[config.mk]
export PLATFORM = ihp-sg13g2
export DESIGN_NAME = uart_tx_feeder
export DESIGN_NICKNAME = d
export VERILOG_FILES = /design/src/rtl/uart_pkg.sv /design/src/rtl/uart_sync_fifo.sv /design/src/rtl/uart_tx_feeder.sv
export SDC_FILE = /design/constraint.sdc
export NUM_CORES = 1
export LEC_CHECK = 0
export BUFFER_PORTS_ARGS = -buffer_cell sg13g2_buf_2
export CAP_MARGIN = 15
export CELL_PAD_IN_SITES_DETAIL_PLACEMENT = 1
export CELL_PAD_IN_SITES_GLOBAL_PLACEMENT = 2
export CORE_UTILIZATION = 30
export DETAILED_ROUTE_END_ITERATION = 8
export PLACE_DENSITY_LB_ADDON = 0.1
export SLEW_MARGIN = 20
export SYNTH_ARGS = -nofsm -noshare
export SYNTH_HDL_FRONTEND = slang
export SYNTH_HIERARCHICAL = 1
export SYNTH_SLANG_ARGS = --single-unit
[constraint.sdc]
create_clock -name CLK -period 1.2 [get_ports CLK]
set_input_delay 0.12 -clock CLK [delete_from_list [all_inputs] [get_ports CLK]]
set_output_delay 0.12 -clock CLK [all_outputs]
set_load 0.05 [all_outputs]
[src/rtl/uart_pkg.sv]
`default_nettype none
// ============================================================================
// uart_pkg : shared byte width and transmit-feeder FSM state encoding
// Rev 1.0
// ============================================================================
package uart_pkg;

  localparam int BYTE_W = 8;

  typedef enum logic [1:0] {
    ST_IDLE  = 2'd0,
    ST_LOAD  = 2'd1,
    ST_START = 2'd2,
    ST_WAIT  = 2'd3
  } tx_state_t;

endpackage : uart_pkg
`default_nettype wire

[src/rtl/uart_sync_fifo.sv]
`default_nettype none
// ============================================================================
// uart_sync_fifo : single-clock circular-buffer FIFO with registered status
// Rev 1.0
// ============================================================================
module uart_sync_fifo #(
  parameter int WIDTH      = 8,
  parameter int DEPTH_LOG2 = 4
) (
  input  logic                  clk,
  input  logic                  rst,
  input  logic [WIDTH-1:0]      wr_data,
  input  logic                  wr_en,
  input  logic                  pop,
  output logic [WIDTH-1:0]      rd_data,
  output logic                  full,
  output logic                  empty,
  output logic [DEPTH_LOG2:0]   count
);

  localparam int                  DEPTH     = 1 << DEPTH_LOG2;
  localparam logic [DEPTH_LOG2:0]   DEPTH_CNT = (DEPTH_LOG2 + 1)'(DEPTH);
  localparam logic [DEPTH_LOG2:0]   CNT_ONE   = (DEPTH_LOG2 + 1)'(1);
  localparam logic [DEPTH_LOG2-1:0] PTR_ONE   = DEPTH_LOG2'(1);

  logic [WIDTH-1:0]      mem [DEPTH];
  logic [DEPTH_LOG2-1:0] wr_ptr;
  logic [DEPTH_LOG2-1:0] rd_ptr;
  logic [DEPTH_LOG2:0]   count_next;
  logic                  wr_ok;
  logic                  pop_ok;

  // A write against a full FIFO is dropped even if a pop frees a slot
  // on the same edge, so acceptance looks only at the registered flag.
  assign wr_ok  = wr_en && !full;
  assign pop_ok = pop && !empty;

  assign rd_data = mem[rd_ptr];

  always_comb begin
    count_next = count;
    case ({wr_ok, pop_ok})
      2'b10:   count_next = count + CNT_ONE;
      2'b01:   count_next = count - CNT_ONE;
      default: count_next = count;
    endcase
  end

  always_ff @(posedge clk) begin
    if (wr_ok) begin
      mem[wr_ptr] <= wr_data;
    end
  end

  always_ff @(posedge clk) begin
    if (rst) begin
      wr_ptr <= '0;
      rd_ptr <= '0;
      count  <= '0;
      full   <= 1'b0;
      empty  <= 1'b1;
    end else begin
      if (wr_ok) begin
        wr_ptr <= wr_ptr + PTR_ONE;
      end
      if (pop_ok) begin
        rd_ptr <= rd_ptr + PTR_ONE;
      end
      count <= count_next;
      full  <= (count_next == DEPTH_CNT);
      empty <= (count_next == '0);
    end
  end

endmodule : uart_sync_fifo
`default_nettype wire

[src/rtl/uart_tx_feeder.sv]
`default_nettype none
// ============================================================================
// uart_tx_feeder : byte FIFO draining into a UART transmitter via
// TXDATA/TXSTART/TXDONE. Optional sticky overflow flag: UART_TXFEED_OVF_EN.
// Rev 1.0
// ============================================================================
module uart_tx_feeder
  import uart_pkg::*;
#(
  parameter int DEPTH_LOG2 = 4
) (
  input  logic                CLK,
  input  logic                RESET,
  input  logic [BYTE_W-1:0]   WRDATA,
  input  logic                WREN,
  output logic                FULL,
  output logic                EMPTY,
  output logic [DEPTH_LOG2:0] COUNT,
  output logic [BYTE_W-1:0]   TXDATA,
  output logic                TXSTART,
  input  logic                TXBUSY,
  input  logic                TXDONE,
  output logic                IDLE,
  output logic                OVERFLOW,
  input  logic                OVFCLR
);

  tx_state_t         state;
  tx_state_t         state_next;
  logic              pop;
  logic              start;
  logic [BYTE_W-1:0] head;

  uart_sync_fifo #(
    .WIDTH      (BYTE_W),
    .DEPTH_LOG2 (DEPTH_LOG2)
  ) u_fifo (
    .clk     (CLK),
    .rst     (RESET),
    .wr_data (WRDATA),
    .wr_en   (WREN),
    .pop     (pop),
    .rd_data (head),
    .full    (FULL),
    .empty   (EMPTY),
    .count   (COUNT)
  );

  always_ff @(posedge CLK) begin
    if (RESET) begin
      state <= ST_IDLE;
    end else begin
      state <= state_next;
    end
  end

  // TXDONE is only listened to in ST_WAIT; stray pulses elsewhere fall
  // through to the hold-state defaults.
  always_comb begin
    state_next = state;
    pop        = 1'b0;
    start      = 1'b0;
    case (state)
      ST_IDLE: begin
        if (!EMPTY && !TXBUSY) begin
          pop        = 1'b1;
          state_next = ST_LOAD;
        end
      end
      ST_LOAD: begin
        state_next = ST_START;
      end
      ST_START: begin
        start      = 1'b1;
        state_next = ST_WAIT;
      end
      ST_WAIT: begin
        if (TXDONE) begin
          state_next = ST_IDLE;
        end
      end
      default: begin
        state_next = ST_IDLE;
      end
    endcase
  end

  // The launched byte is captured at pop time and held until the next pop,
  // so it stays stable for the whole transmission.
  always_ff @(posedge CLK) begin
    if (RESET) begin
      TXDATA <= '0;
    end else if (pop) begin
      TXDATA <= head;
    end
  end

  assign TXSTART = start;
  assign IDLE    = EMPTY && (state == ST_IDLE);

`ifdef UART_TXFEED_OVF_EN
  logic overflow_q;

  always_ff @(posedge CLK) begin
    if (RESET) begin
      overflow_q <= 1'b0;
    end else if (WREN && FULL) begin
      overflow_q <= 1'b1;
    end else if (OVFCLR) begin
      overflow_q <= 1'b0;
    end
  end

  assign OVERFLOW = overflow_q;
`else
  logic unused_ovfclr;

  assign unused_ovfclr = OVFCLR;
  assign OVERFLOW      = 1'b0;
`endif

endmodule : uart_tx_feeder
`default_nettype wire

After elaboration in Yosys (flattened, before gate mapping)
Memory sizes are Yosys's and may differ from the RTL's. A register that Yosys moved wholly into a read port is not among the register bits.
Index checks and enable logic that the tools add are counted.

operators by class
  $add $sub $neg = 4
  $mul = 0
  div/mod/pow operators = 0
  $lt $le $gt $ge = 0
  equal/unequal tests = 8
  shift-type cells = 0
  muxes and demuxes = 9
  bitwise operators = 0
  reduce and logical (&&, ||, !) cells = 10

operator list
  kind                                              number
  one-hot mux 5 bit (2 select lines)                1
  adder 4 x 1 -> 4 bit, second input constant       2
  one-hot mux 2 bit (4 select lines)                1
  == test 2 bit, second input constant              3
  adder 5 x 1 -> 5 bit, second input constant       1
  == test 5 bit, second input constant              1
  zero test 5 bit                                   1
  2-to-1 mux 1 bit                                  5
  subtractor 5 x 1 -> 5 bit, second input constant  1
  == test 2 x 1 -> 1 bit, second input constant     2
  logical AND 1 bit                                 4
  2-to-1 mux 2 bit                                  2
  inequality test 2 bit, second input constant      2
  zero test 1 bit                                   3
  zero test 2 bit                                   1
  AND reduction 2 bit                               1

word-level totals
  register bits = 17
  latch bits = 0
  RAM bits = 128
  ROM bits = 0
  input bits = 14
  output and inout port bits = 18
  word-level logic and storage cells = 38
  memories kept = 1

memories
  name        depth  bits a word  read ports  clocked after Yosys merged registers in  wr ports  line                  source
  u_fifo.mem  16     8            1           1                                        1         uart_sync_fifo.sv:26  logic [WIDTH-1:0] mem [DEPTH];

Logic depth before layout (Yosys ltp)
Gate-level depths: netlist of the first run.

  depth after elaboration = 8
  depth in mapped cells = 7
  depth with buffers taken out = 6

Hierarchy
Netlist of the first run, hierarchy kept.

modules (own cells, without submodules)
  module          instances  cells each  area each (sq um)  seq. area each (sq um)
  uart_sync_fifo  1          479         12,440.7           7,201.4
  uart_tx_feeder  1          50          934.4              489.9

Worst setup path before layout of the first run
No wires, ideal clock.

  path kind = register -> register
  start = reg u_fifo.empty
  end = reg u_fifo.full
  library setup time = 0.138 ns
  arrival = 1.235 ns
  slack = -0.174 ns
  cell stages (with the launch flop) = 8
  clock period less this slack = 1.374 ns
  cell sequence = dfrbpq_1 > or4_1 > buf_8 > inv_16 > nor2b_2 > nand3_1 > a21o_1 > a221oi_1

on the way
  cells in the longest elaborated chain, start to end = 8
  elaborated cells on any way between the ends = 9

ends and longest elaborated chain
  element                                                         line                  source
  start: declaration                                              uart_sync_fifo.sv:17  output logic empty,
  start signal: assignment                                        uart_sync_fifo.sv:71  empty <= (count_next == '0);
  zero test 1 bit (*)                                             uart_tx_feeder.sv:65  if (!EMPTY && !TXBUSY) begin
  logical AND 1 bit (*)                                           uart_tx_feeder.sv:65
  2-to-1 mux 1 bit (*)                                            uart_tx_feeder.sv:65
  2-to-1 mux 1 bit (*)                                            uart_tx_feeder.sv:63  case (state)
  net pop                                                         uart_tx_feeder.sv:30  logic pop;
  logical AND 1 bit (*)                                           uart_sync_fifo.sv:36  assign pop_ok = pop && !empty;
  == test 2 x 1 -> 1 bit / == test 2 bit (equally long branches)  uart_sync_fifo.sv:42  case ({wr_ok, pop_ok})
  one-hot mux 5 bit (2 select lines) (*)                          uart_sync_fifo.sv:42
  == test 5 bit (*)                                               uart_sync_fifo.sv:70  full <= (count_next == DEPTH_CNT);
  end signal: assignment                                          uart_sync_fifo.sv:70
  end: declaration                                                uart_sync_fifo.sv:16  output logic full,

The timed path passes the listed nets; every way through them passes the cells marked *.
A chain may end at the register's enable or synchronous reset.

Worst setup path after layout of the first run
  start = reg state[0]
  end = reg u_fifo.full

on the way
  cells in the longest elaborated chain, start to end = 6
  elaborated cells on any way between the ends = 7

ends and longest elaborated chain
  element                                                         line                  source
  start: declaration                                              uart_tx_feeder.sv:28  tx_state_t state;
  start signal: assignment                                        uart_tx_feeder.sv:53  state <= state_next;
  zero test 2 bit (*)                                             uart_tx_feeder.sv:63
  2-to-1 mux 1 bit (*)                                            uart_tx_feeder.sv:63
  net pop                                                         uart_tx_feeder.sv:30
  logical AND 1 bit (*)                                           uart_sync_fifo.sv:36
  == test 2 x 1 -> 1 bit / == test 2 bit (equally long branches)  uart_sync_fifo.sv:42
  one-hot mux 5 bit (2 select lines) (*)                          uart_sync_fifo.sv:42
  == test 5 bit (*)                                               uart_sync_fifo.sv:70

Marked as above.

==> out/qor.txt, run 1 <==
run status - complete, but fails checks
failing checks - fanout limit, setup timing
Post-DP HPWL - 17800 um
fraction of layout cells with a size suffix above 1 - 18.8%
post-synthesis xor/xnor area fraction - 0.868%
Arr. time, crit path - 1470 ps
wl on Metal2 - 14000 um
CP max-delay cell - or4_1
DR pass1 iterations - 4
Synth Cell Area - 0.0134 mm2
worst path cell trace - or4_1 > buf_4 > inv_16 > nor2b_2 > nand3_1 > buf_1 > buf_1 > nand3_1 > a221oi_1
nature of the critical path endpoint - flop
crit path time final - 1240 ps
I/O pin cnt - 32
Syn. warnings - 4
multi-input logic area - 0.00509 mm2
simple-gate share of the synthesized area - 6.99%
fin crit share - 103%
crit start category - flop
GPL Wtd Cong - 0.461
# rows - 55
initial DRC count - 176
final worst-path setup slack - -36.1 ps
Die Area - 0.0606 mm2
highest metal layer with signal wires - Metal4
initial antenna violation count - 0
# setup viols final - 7
remaining global-route overflow - 0
first-pass GRT wire length - 38800 um
Bufs on Longest Clock Path - 3
clock latency at the later pin of the worst-skew pair - 370 ps
chip width - 246 um
commonest non-fill, non-tap cell in the layout - tiehi
Initial Util - 30.5%
clk sinks - 157
Filler cells - 2828
Slew @ Worst Pin - 282 ps
Hold/Removal Path Class - in2reg
Layout Cells excl Fill - 794
Worst-path clk slew - 30 ps
unrepaired setup endpoints after global routing - yes
Antenna Nets Post-Route - 0
Netlist cell types - 38
via/cell ratio - 5.70
Area Growth Syn to Fin - 26.4%
IO buf count - 29
WL/cell - 32.0 um
multiplexer share of the synthesized area - 26.8%
number of global-route vias before repair - 5190
Pwr Density - 858 mW/mm2
Antenna Cells - 0
main combinational cell family by area after synthesis - multiplexers
Peak VDD IR - 14.7 mV
TAP cells - 0
pre-CTS setup slack - -54.5 ps
Chip Height - 246 um
Required @ worst endpoint - 1430 ps
Final nets - 806
CTS Buf Count - 49
GRT Total Usage - 5.74%
r2r setup slk - -40 ps
final WL - 25400 um
f_max - 809 MHz
TritonCTS clock tree - done
static leakage - 1740 nW
Crit Path Max Fanout - 3
synthesized instance count - 529
largest net degree at the start of global routing - 17
Post-synth top flop - dfrbpq_1
Final Hold Viols - 0
CTS Root Cell - buf_8
Syn Area/Cell - 25.3 um2
compound-cell area share of the yosys netlist - 3.17%
DRC violations left - 0
most frequent cells in the layout - 157 x tiehi, 154 x dfrbpq_1, 130 x mux2_1, 58 x buf_8, 40 x buf_1
placed insts - 733
post-synthesis sequential area ratio - 57.5%
Synth Register Bits - 157
Metal3 Wirelength - 11400 um
clock skew - 6.80 ps
Max transition margin - 88.8%
Largest stage delay, worst path - 210 ps
Register Area - 0.00770 mm2
via count - 4528
max-cap violation count - 0
Final Max Tran Viols - 0
Max H-tree Level - 5
Placeable Area - 0.0438 mm2
WL Metal4 - 47 um
max-fanout violation count - 1
Crit Path Class - reg2reg
==> metrics by stage <==
step	utilization [%]	instance area (um2)	hold WS, ps	setup TNS (ps)	total power [mW]
detailed placement	34.8	15200	300	-280	8.79
CTS	38.5	16900	62.9	-309	14.6
global route	38.6	16900	93.4	-1410	15.0
finish	38.6	16900	77.8	-83.0	14.5
global placement	34.8	15200	294	-154	8.76
floorplan	-	14500	264	-133	8.50
==> worst max-delay path: cells and delay by family, from the launching register on <==
kind / cells / cell delay, ps
buffers and inverters: 4 / 320
AOI/OAI and AO/OA: 1 / 90
DFF: 1 / 180
and+or+nand+nor: 4 / 510
==> kinds of logic after synthesis <==
kind of cell	Yosys count
other cells	3
buf+inv	60
simple gates	102
compound gates	37
mux	162
xor+xnor	8
flops	157
==> synth_stat cells, types with 2 or more instances <==
cell type / count / share of area, %
mux2_1: 130 / 18
nor4_1: 2 / 0.16
nand2_2: 9 / 0.73
tiehi: 2 / 0.11
nand2b_1: 5 / 0.34
a21oi_1: 6 / 0.41
buf_4: 5 / 0.54
xor2_1: 6 / 0.65
mux4_1: 32 / 9.1
xnor2_1: 2 / 0.22
inv_1: 3 / 0.12
and2_1: 4 / 0.27
nand2_1: 20 / 1.1
o21ai_1: 3 / 0.20
buf_8: 3 / 0.53
nor2_1: 25 / 1.4
a221oi_1: 2 / 0.22
a21oi_2: 8 / 0.87
nor4_2: 2 / 0.33
and3_1: 3 / 0.28
nor3_1: 7 / 0.47
buf_2: 16 / 1.1
dfrbpq_1: 157 / 58
or2_1: 2 / 0.14
buf_1: 31 / 1.7
a22oi_1: 17 / 1.4
nor2b_2: 2 / 0.19
and4_1: 2 / 0.22
nor2b_1: 8 / 0.54
nand4_1: 2 / 0.16
nand3_1: 6 / 0.41
==> registers in the layout (all words and copies together), names as in the netlist, named ones only <==
name	count
TXDATA	8
state	2
u_fifo/count	5
u_fifo/empty	1
u_fifo/full	1
u_fifo/mem	128
u_fifo/rd_ptr	4
u_fifo/wr_ptr	4
==> worst paths after layout <==
path	start	endpoint	cells past startpoint
worst max-delay path	state[0]$_SDFFE_PP0P_	u_fifo/full$_SDFF_PP0_	9
worst min-delay path	WREN	u_fifo/wr_ptr[0]$_SDFFE_PP0P_	4
worst max register to register	state[0]$_SDFFE_PP0P_	u_fifo/full$_SDFF_PP0_	9
worst min register to register	TXDATA[7]$_SDFFE_PP0P_	TXDATA[7]$_SDFFE_PP0P_	2
==> layer usage <==
metal | GRT usage (%) | vias to the layer above
Metal1 | - | 2440
Metal4 | 0 | 0
Metal5 | 0 | -
Metal3 | 9.45 | 6
Metal2 | 14.0 | 2082
==> cell type report <==
| type | count | share of cell area [%] |
|---|---|---|
| Sequential cell | 157 | 45.5 |
| Clock buffer | 50 | 8.94 |
| Multi-Input combinational cell | 309 | 30.1 |
| Clock inverter | 3 | 0.0966 |
| Tie cell | 158 | 6.78 |
| Inverter | 4 | 0.300 |
| Timing Repair Buffer | 113 | 8.27 |
==> timing repair <==
action,4_1_cts,5_1_grt
setup buffers,1,1
pin swaps,2,1
endpoints found under the hold margin,16,0
resized for setup,4,5
setup endpoints to repair,14,31
hold buffers,6,0
==> power breakdown <==
part | internal (mW) | switching (mW) | total [mW]
clock network | 3.97 | 1.80 | 5.77
registers | 7.59 | 0.139 | 7.73
logic | 0.513 | 0.506 | 1.02
total | 12.1 | 2.44 | 14.5
(Power assumes the default switching activity.)
==> run 2: changes to the inputs <==
--- a/config.mk
+++ b/config.mk
@@ -15,5 +15,4 @@
 export SLEW_MARGIN = 20
 export SYNTH_ARGS = -nofsm -noshare
 export SYNTH_HDL_FRONTEND = slang
-export SYNTH_HIERARCHICAL = 1
 export SYNTH_SLANG_ARGS = --single-unit
==> out/qor.txt, run 2 <==
max-fanout violation count - 1 (unchanged)
Netlist cell types - 32 (-16%)
largest net degree at the start of global routing - 17 (unchanged)
Most flops, register - u_fifo.mem
I/O pin cnt - 32 (unchanged)
DRC violations left - 0 (unchanged)
Chip Height - 243 um (-1.3%)
HP Start - RESET
compound-cell area share of the yosys netlist - 2.49% (-0.68 points)
remaining global-route overflow - 0 (unchanged)
share of the synthesized area in the top cell type - 57.8% (+0.26 points)
failing checks - fanout limit
Required @ worst endpoint - 1440 ps (about the same)
TAP cells - 0 (unchanged)
CTS Buf Count - 49 (unchanged)
Hold/Removal Path Class - in2reg
fin crit share - 93.5% (-9.5 points)
Worst-path clk slew - 20 ps (about the same)
first-pass GRT wire length - 39500 um (+1.7%)
Syn. warnings - 1 (-3)
IO buf count - 29 (unchanged)
Post-synth top flop - dfrbpq_1
Pwr Density - 901 mW/mm2 (+4.9%)
placed insts - 716 (-2.3%)
fin area - 0.0166 mm2 (-1.6%)
commonest non-fill, non-tap cell in the layout - tiehi
nature of the critical path endpoint - flop
crit start category - flop
Core Util, Final - 39.3% (+0.70 points)
Arr. time, crit path - 1370 ps (-100 ps)
max reg flops - 128 (unchanged)
Final nets - 794 (-1.5%)
post-synthesis xor/xnor area fraction - 0.783% (-0.085 points)
Worst Hold Depth - 4 (unchanged)
highest metal layer with signal wires - Metal4
Peak VDD IR - 12.9 mV (-12%)
initial antenna violation count - 0 (unchanged)
Layout Cells excl Fill - 785 (-1.1%)
Placeable Area - 0.0423 mm2 (-3.4%)
synth cell count leaders - 153 x dfrbpq_1, 136 x mux2_1, 34 x mux4_1
Max H-tree Level - 5 (unchanged)
Crit Path Max Fanout - 8 (+5)
largest cells by area after synthesis - dfrbpq_1 58%, mux2_1 19%, mux4_1 10%, buf_1 1.8%, buf_2 1.3%
main combinational cell family by area after synthesis - multiplexers
GPL Wtd Cong - 0.448 (-2.9%)
WL/cell - 32.8 um (+2.3%)
Hold EP - u_fifo.count[4]$_SDFF_PP0_
Final Max Tran Viols - 0 (unchanged)
initial DRC count - 159 (-9.7%)
synthesized instance count - 513 (-3.0%)
wl on Metal2 - 13400 um (-4.2%)
crit path time final - 1120 ps (-114 ps)
r2r setup slk - 80 ps (+110 ps)
Antenna Cells - 0 (unchanged)
Max transition margin - 91.4% (+2.6 points)
WL Metal4 - 34 um (-28%)
FF-to-FF path depth - 7 (-2)
number of global-route vias before repair - 5200 (+0.19%)
biggest regs - u_fifo.mem (128), TXDATA (8), u_fifo.count (5)
Antenna Nets Post-Route - 0 (unchanged)
# setup viols final - 0 (-7)
Worst R2R Start - u_fifo.full$_SDFF_PP0_
TritonCTS clock tree - done
fraction of layout cells with a size suffix above 1 - 15.8% (-3.0 points)
Post-DP HPWL - 18600 um (+4.3%)
clock skew - 4.92 ps (-1.88 ps)
multiplexer share of the synthesized area - 29.0% (+2.3 points)
Slew @ Worst Pin - 216 ps (-65.4 ps)
via count - 4481 (-1.0%)
Synth Register Bits - 153 (-2.5%)
most common cell in the netlist - dfrbpq_1
via/cell ratio - 5.71 (about the same)
final WL - 25700 um (+1.1%)
Placed Area - 0.0148 mm2 (-2.6%)
DR pass1 iterations - 4 (unchanged)
max-cap violation count - 0 (unchanged)
simple-gate share of the synthesized area - 6.10% (-0.89 points)
run status - complete, but fails checks
chip width - 243 um (-1.3%)
hold_ws - 48.3 ps (-29.5 ps)
Crit Path Class - reg2reg
Metal3 Wirelength - 12300 um (+7.8%)
Total Neg Setup Slack - 0 ps (+83.0 ps)
Bufs on Longest Clock Path - 3 (unchanged)
most frequent cells in the layout - 153 x tiehi, 152 x dfrbpq_1, 136 x mux2_1, 54 x buf_8, 42 x buf_1
clk sinks - 153 (-2.5%)
unrepaired setup endpoints after global routing - yes
final worst-path setup slack - 77.5 ps (+114 ps)
Filler cells - 2725 (-3.6%)
total power draw - 15.0 mW (+3.2%)
CTS Root Cell - buf_8
Area Growth Syn to Fin - 28.2%
f_max - 891 MHz (+10%)
static leakage - 1670 nW (-4.5%)
RR Endpoint - u_fifo.mem[9][3]$_DFFE_PP_
Die Area - 0.0590 mm2 (-2.6%)
post-synthesis sequential area ratio - 57.8% (+0.26 points)
Initial Util - 30.7% (+0.12 points)
# rows - 54 (-1.8%)
cell taking the most area after synthesis - dfrbpq_1
clock latency at the later pin of the worst-skew pair - 370 ps (about the same)
GRT Total Usage - 6.02% (+0.28 points)
Synth Cell Area - 0.0130 mm2 (-3.0%)
Final Hold Viols - 0 (unchanged)
Syn Area/Cell - 25.3 um2 (about the same)
pre-CTS setup slack - -90.7 ps (-36.1 ps)
## run 2: cell types whose count changed in the layout (fill, tap and decap cells not counted), sizes merged, moves of 4 or more
cell,previous run,this run
o21ai,3,9
dlygate4sd3,6,11
mux2,130,136
inv,7,14
tiehi,157,153
a22oi,17,4
nand2,29,15
nor3,7,11
dfrbpq,157,153
nor2,25,21
xor2,6,2
## run 2: layout make-up
cell class	instances	area (um2)	share of cell area [%]
Sequential cell	153	7500	45.1
Clock buffer	49	1500	9.04
Timing Repair Buffer	118	1430	8.59
Multi-Input combinational cell	297	5010	30.1
Inverter	7	38.1	0.229
Tie cell	154	1120	6.72
Clock inverter	7	38.1	0.229
## run 2: worst max-delay path by stage
stage                           startpoint                     endpoint  slack [ps]
floorplan           u_fifo.full$_SDFF_PP0_  u_fifo.mem[14][0]$_DFFE_PP_          10
finish              u_fifo.full$_SDFF_PP0_   u_fifo.mem[9][3]$_DFFE_PP_          80
detailed placement                    WREN   u_fifo.mem[1][6]$_DFFE_PP_         -90
global placement                      WREN   u_fifo.mem[5][2]$_DFFE_PP_         -80
global route        u_fifo.full$_SDFF_PP0_  u_fifo.mem[15][5]$_DFFE_PP_         -30
CTS                  state[0]$_SDFFE_PP0P_                         IDLE          10
## run 2: repair_timing
item | 4_1_cts | 5_1_grt
resized for setup | 2 | 9
setup buffers | 1 | 1
pin swaps | 1 | 1
setup endpoints to repair | 118 | 118
hold buffers | 11 | 0
hold endpoints to repair | 15 | 0
## run 2: cell families (layout without fill, tap and decap cells)
family / Yosys count / after routing
compound gates: 32 / 32
xor+xnor: 7 / 7
buf+inv: 61 / 181
flops: 153 / 153
mux: 170 / 170
other cells: 2 / 154
simple gates: 88 / 88
## run 2: per-layer routing
layer / global-route usage [%] / vias up
Metal2: 13.9 / 2065
Metal1: - / 2400
Metal3: 10.4 / 16
Metal5: 0 / -
Metal4: 0 / 0
## run 2: worst max-delay path, stage by stage, from the launching register on
cell and delay (ps):
dfrbpq_1 180, nor2b_2 100, buf_2 120, nand3b_1 90, buf_4 110, nor2_1 100, buf_8 130, mux2_1 170
## run 2: report_power, final
part	total [mW]	switching, mW	internal [mW]
Combinational	1.49	0.688	0.799
Clock	5.74	1.78	3.97
Sequential	7.75	0.189	7.56
Total	15.0	2.65	12.3
==> run 3: changes to the inputs <==
--- a/config.mk
+++ b/config.mk
@@ -5,6 +5,7 @@
 export SDC_FILE = /design/constraint.sdc
 export NUM_CORES = 1
 export LEC_CHECK = 0
+export ABC_AREA = 1
 export BUFFER_PORTS_ARGS = -buffer_cell sg13g2_buf_2
 export CAP_MARGIN = 15
 export CELL_PAD_IN_SITES_DETAIL_PLACEMENT = 1
==> out/qor.txt, run 3 <==
synth cell count leaders - 153 x dfrbpq_1, 151 x nand2_1, 135 x o21ai_1
first-pass GRT wire length - 47000 um (+19%)
commonest non-fill, non-tap cell in the layout - tiehi
max-fanout violation count - 1 (unchanged)
Metal3 Wirelength - 14300 um (+17%)
max reg flops - 128 (unchanged)
Initial Util - 30.4% (-0.27 points)
Most flops, register - u_fifo.mem
crit start category - flop
final WL - 30500 um (+18%)
Final Max Tran Viols - 0 (unchanged)
worst path bufs/invs - 2 (-1)
crit-path most repeated cell - nor2_2
max-cap violation count - 0 (unchanged)
number of global-route vias before repair - 6866 (+32%)
nature of the critical path endpoint - flop
compound-cell area share of the yosys netlist - 14.2% (+12 points)
Antenna Nets Post-Route - 0 (unchanged)
final worst-path setup slack - -12.6 ps (-90.0 ps)
post-synthesis xor/xnor area fraction - 0.549% (-0.23 points)
chip width - 245 um (+0.81%)
Hold/Removal Path Class - in2reg
Post-DP HPWL - 22900 um (+23%)
Chip Height - 245 um (+0.81%)
cell taking the most area after synthesis - dfrbpq_1
initial DRC count - 209 (+31%)
Die Area - 0.0600 mm2 (+1.6%)
main combinational cell family by area after synthesis - simple AND/OR/NAND/NOR gates
CTS Buf Count - 49 (unchanged)
# setup viols final - 2 (+2)
I/O pin cnt - 32 (unchanged)
TritonCTS clock tree - done
Post-synth top flop - dfrbpq_1
most common cell in the netlist - dfrbpq_1
Max transition margin - 88.6% (-2.8 points)
GRT Total Usage - 6.90% (+0.87 points)
static leakage - 1620 nW (-2.7%)
IO buf count - 29 (unchanged)
Crit Path Class - reg2reg
biggest regs - u_fifo.mem (128), TXDATA (8), u_fifo.count (5)
CP max-delay cell - dfrbpq_1
post-synthesis sequential area ratio - 56.7% (-1.1 points)
share of the synthesized area in the top cell type - 56.7% (-1.1 points)
Filler cells - 3050 (+12%)
largest cells by area after synthesis - dfrbpq_1 57%, o21ai_1 9.3%, nand2_1 8.3%, nand3_1 5.4%, a21oi_1 3.8%
Total Neg Setup Slack - -21.9 ps (-21.9 ps)
failing checks - fanout limit, setup timing
Arr. time, crit path - 1470 ps (+100 ps)
wl on Metal2 - 16000 um (+19%)
Syn. warnings - 1 (unchanged)
WL Metal4 - 136 um (+300%)
Synth Cell Area - 0.0132 mm2 (+1.9%)
Antenna Cells - 0 (unchanged)
DR pass1 iterations - 4 (unchanged)
via count - 6173 (+38%)
largest net degree at the start of global routing - 17 (unchanged)
# rows - 55 (+1.9%)
GPL Wtd Cong - 0.461 (+3.0%)
Crit Path Max Fanout - 8 (unchanged)
synthesized instance count - 819 (+60%)
Peak VDD IR - 32.0 mV (+150%)
fraction of layout cells with a size suffix above 1 - 20.6% (+4.8 points)
clk sinks - 153 (unchanged)
Synth Register Bits - 153 (unchanged)
multiplexer share of the synthesized area - 0% (-29 points)
Placeable Area - 0.0435 mm2 (+2.8%)
run status - complete, but fails checks
DRC violations left - 0 (unchanged)
Worst-path clk slew - 30 ps (about the same)
Final nets - 1162 (+46%)
Max H-tree Level - 5 (unchanged)
simple-gate share of the synthesized area - 23.2% (+17 points)
most frequent cells in the layout - 153 x tiehi, 149 x dfrbpq_1, 145 x nand2_1, 135 x o21ai_1, 79 x nand3_1
Syn Area/Cell - 16.1 um2 (-36%)
crit path time final - 1210 ps (+90.0 ps)
Pwr Density - 881 mW/mm2 (-2.1%)
via/cell ratio - 5.35 (-6.2%)
f_max - 825 MHz (-7.4%)
Required @ worst endpoint - 1450 ps (about the same)
remaining global-route overflow - 0 (unchanged)
initial antenna violation count - 0 (unchanged)
Final Hold Viols - 0 (unchanged)
clock skew - 3.90 ps (-1.02 ps)
Area Growth Syn to Fin - 35.3%
Netlist cell types - 29 (-9.4%)
Largest stage delay, worst path - 180 ps (about the same)
WL/cell - 26.4 um (-19%)
TAP cells - 0 (unchanged)
worst path cell trace - nor2_2 > nand3_1 > buf_8 > buf_2 > nand2_2 > xnor2_1 > nand3_1 > nor2_2 > a21oi_2 > nor2_2
CP delay by family, top - simple AND/OR/NAND/NOR gates
CTS Root Cell - buf_8
Bufs on Longest Clock Path - 3 (unchanged)
fin crit share - 101% (+7.5 points)
unrepaired setup endpoints after global routing - yes
hold_ws - 43.1 ps (-5.28 ps)
Slew @ Worst Pin - 285 ps (+69.0 ps)
clock latency at the later pin of the worst-skew pair - 370 ps (about the same)
run 3: changes by cell type after synthesis, moves of 20 or more:
cell	change
mux4_1	-34
nand2_1	+136
a21oi_1	+41
nand2_2	+20
o21ai_1	+126
nand2b_1	+49
mux2_1	-136
nand3_1	+73
run 3: path summary, 6_finish.rpt:
check,start,end,slack (ps),cells after the start
setup / recovery,state[1]$_SDFFE_PP0P_,u_fifo.empty$_SDFF_PP1_,-10,10
hold reg to reg,u_fifo.mem[9][1]$_DFFE_PP_,u_fifo.mem[9][1]$_DFFE_PP_,290,2
setup reg to reg,state[1]$_SDFFE_PP0P_,u_fifo.empty$_SDFF_PP1_,-10,10
hold / removal,TXBUSY,state[0]$_SDFFE_PP0P_,40,5
run 3: repair_timing:
action | CTS | global route
gates resized for setup | 16 | 68
pin swaps | 19 | 44
hold buffers | 2 | 0
cloned | 0 | 0
hold endpoints to repair | 4 | 0
setup endpoints to repair | 14 | 113
setup buffers | 9 | 17
run 3: per-layer routing:
layer,global-route usage (%),vias to the layer above,part of all wire (%)
Metal4,0,0,0.45
Metal5,0,-,0
Metal1,-,3370,-
Metal2,16.2,2783,53
Metal3,11.8,20,47
run 3: kinds of logic (layout without fill, tap and decap cells):
kind of cell | Yosys count | after routing
AOI/OAI and AO/OA | 202 | 202
DFF | 153 | 153
other | 2 | 154
and+or+nand+nor | 366 | 366
buffers and inverters | 91 | 273
xor gates and xnor gates | 5 | 5
run 3: stage by stage:
stage	total power, mW	worst slack (ps)	util [%]	std cells	area (um2)
after floorplan	9.08	6.77	-	971	14300
after global placement	9.82	-106	35.7	1071	15500
after CTS	15.7	-32.7	39.7	1136	17300
final	15.8	-12.6	41.1	1153	17900
after detailed placement	9.83	-121	35.7	1071	15500
after global routing	16.4	-118	41.1	1153	17900
run 3: final cells by class:
| cell class | instances | area, um2 | area share [%] |
|---|---|---|---|
| Multi-Input combinational cell | 573 | 5130 | 28.7 |
| Timing Repair Buffer | 186 | 2400 | 13.4 |
| Inverter | 31 | 203 | 1.14 |
| Clock inverter | 7 | 38.1 | 0.213 |
| Tie cell | 154 | 1120 | 6.25 |
| Clock buffer | 49 | 1500 | 8.41 |
| Sequential cell | 153 | 7500 | 41.9 |
run 3: tightest hold or removal path: stages:
cell	delay, ps
buf_2	60
nor2_2	30
buf_2	70
nor2_1	50
nor3_1	40
run 3: power by group:
part / switching (mW) / internal [mW]
Sequential: 0.207 / 7.66
Combinational: 1.23 / 0.902
Clock: 1.79 / 3.97
Total: 3.23 / 12.5
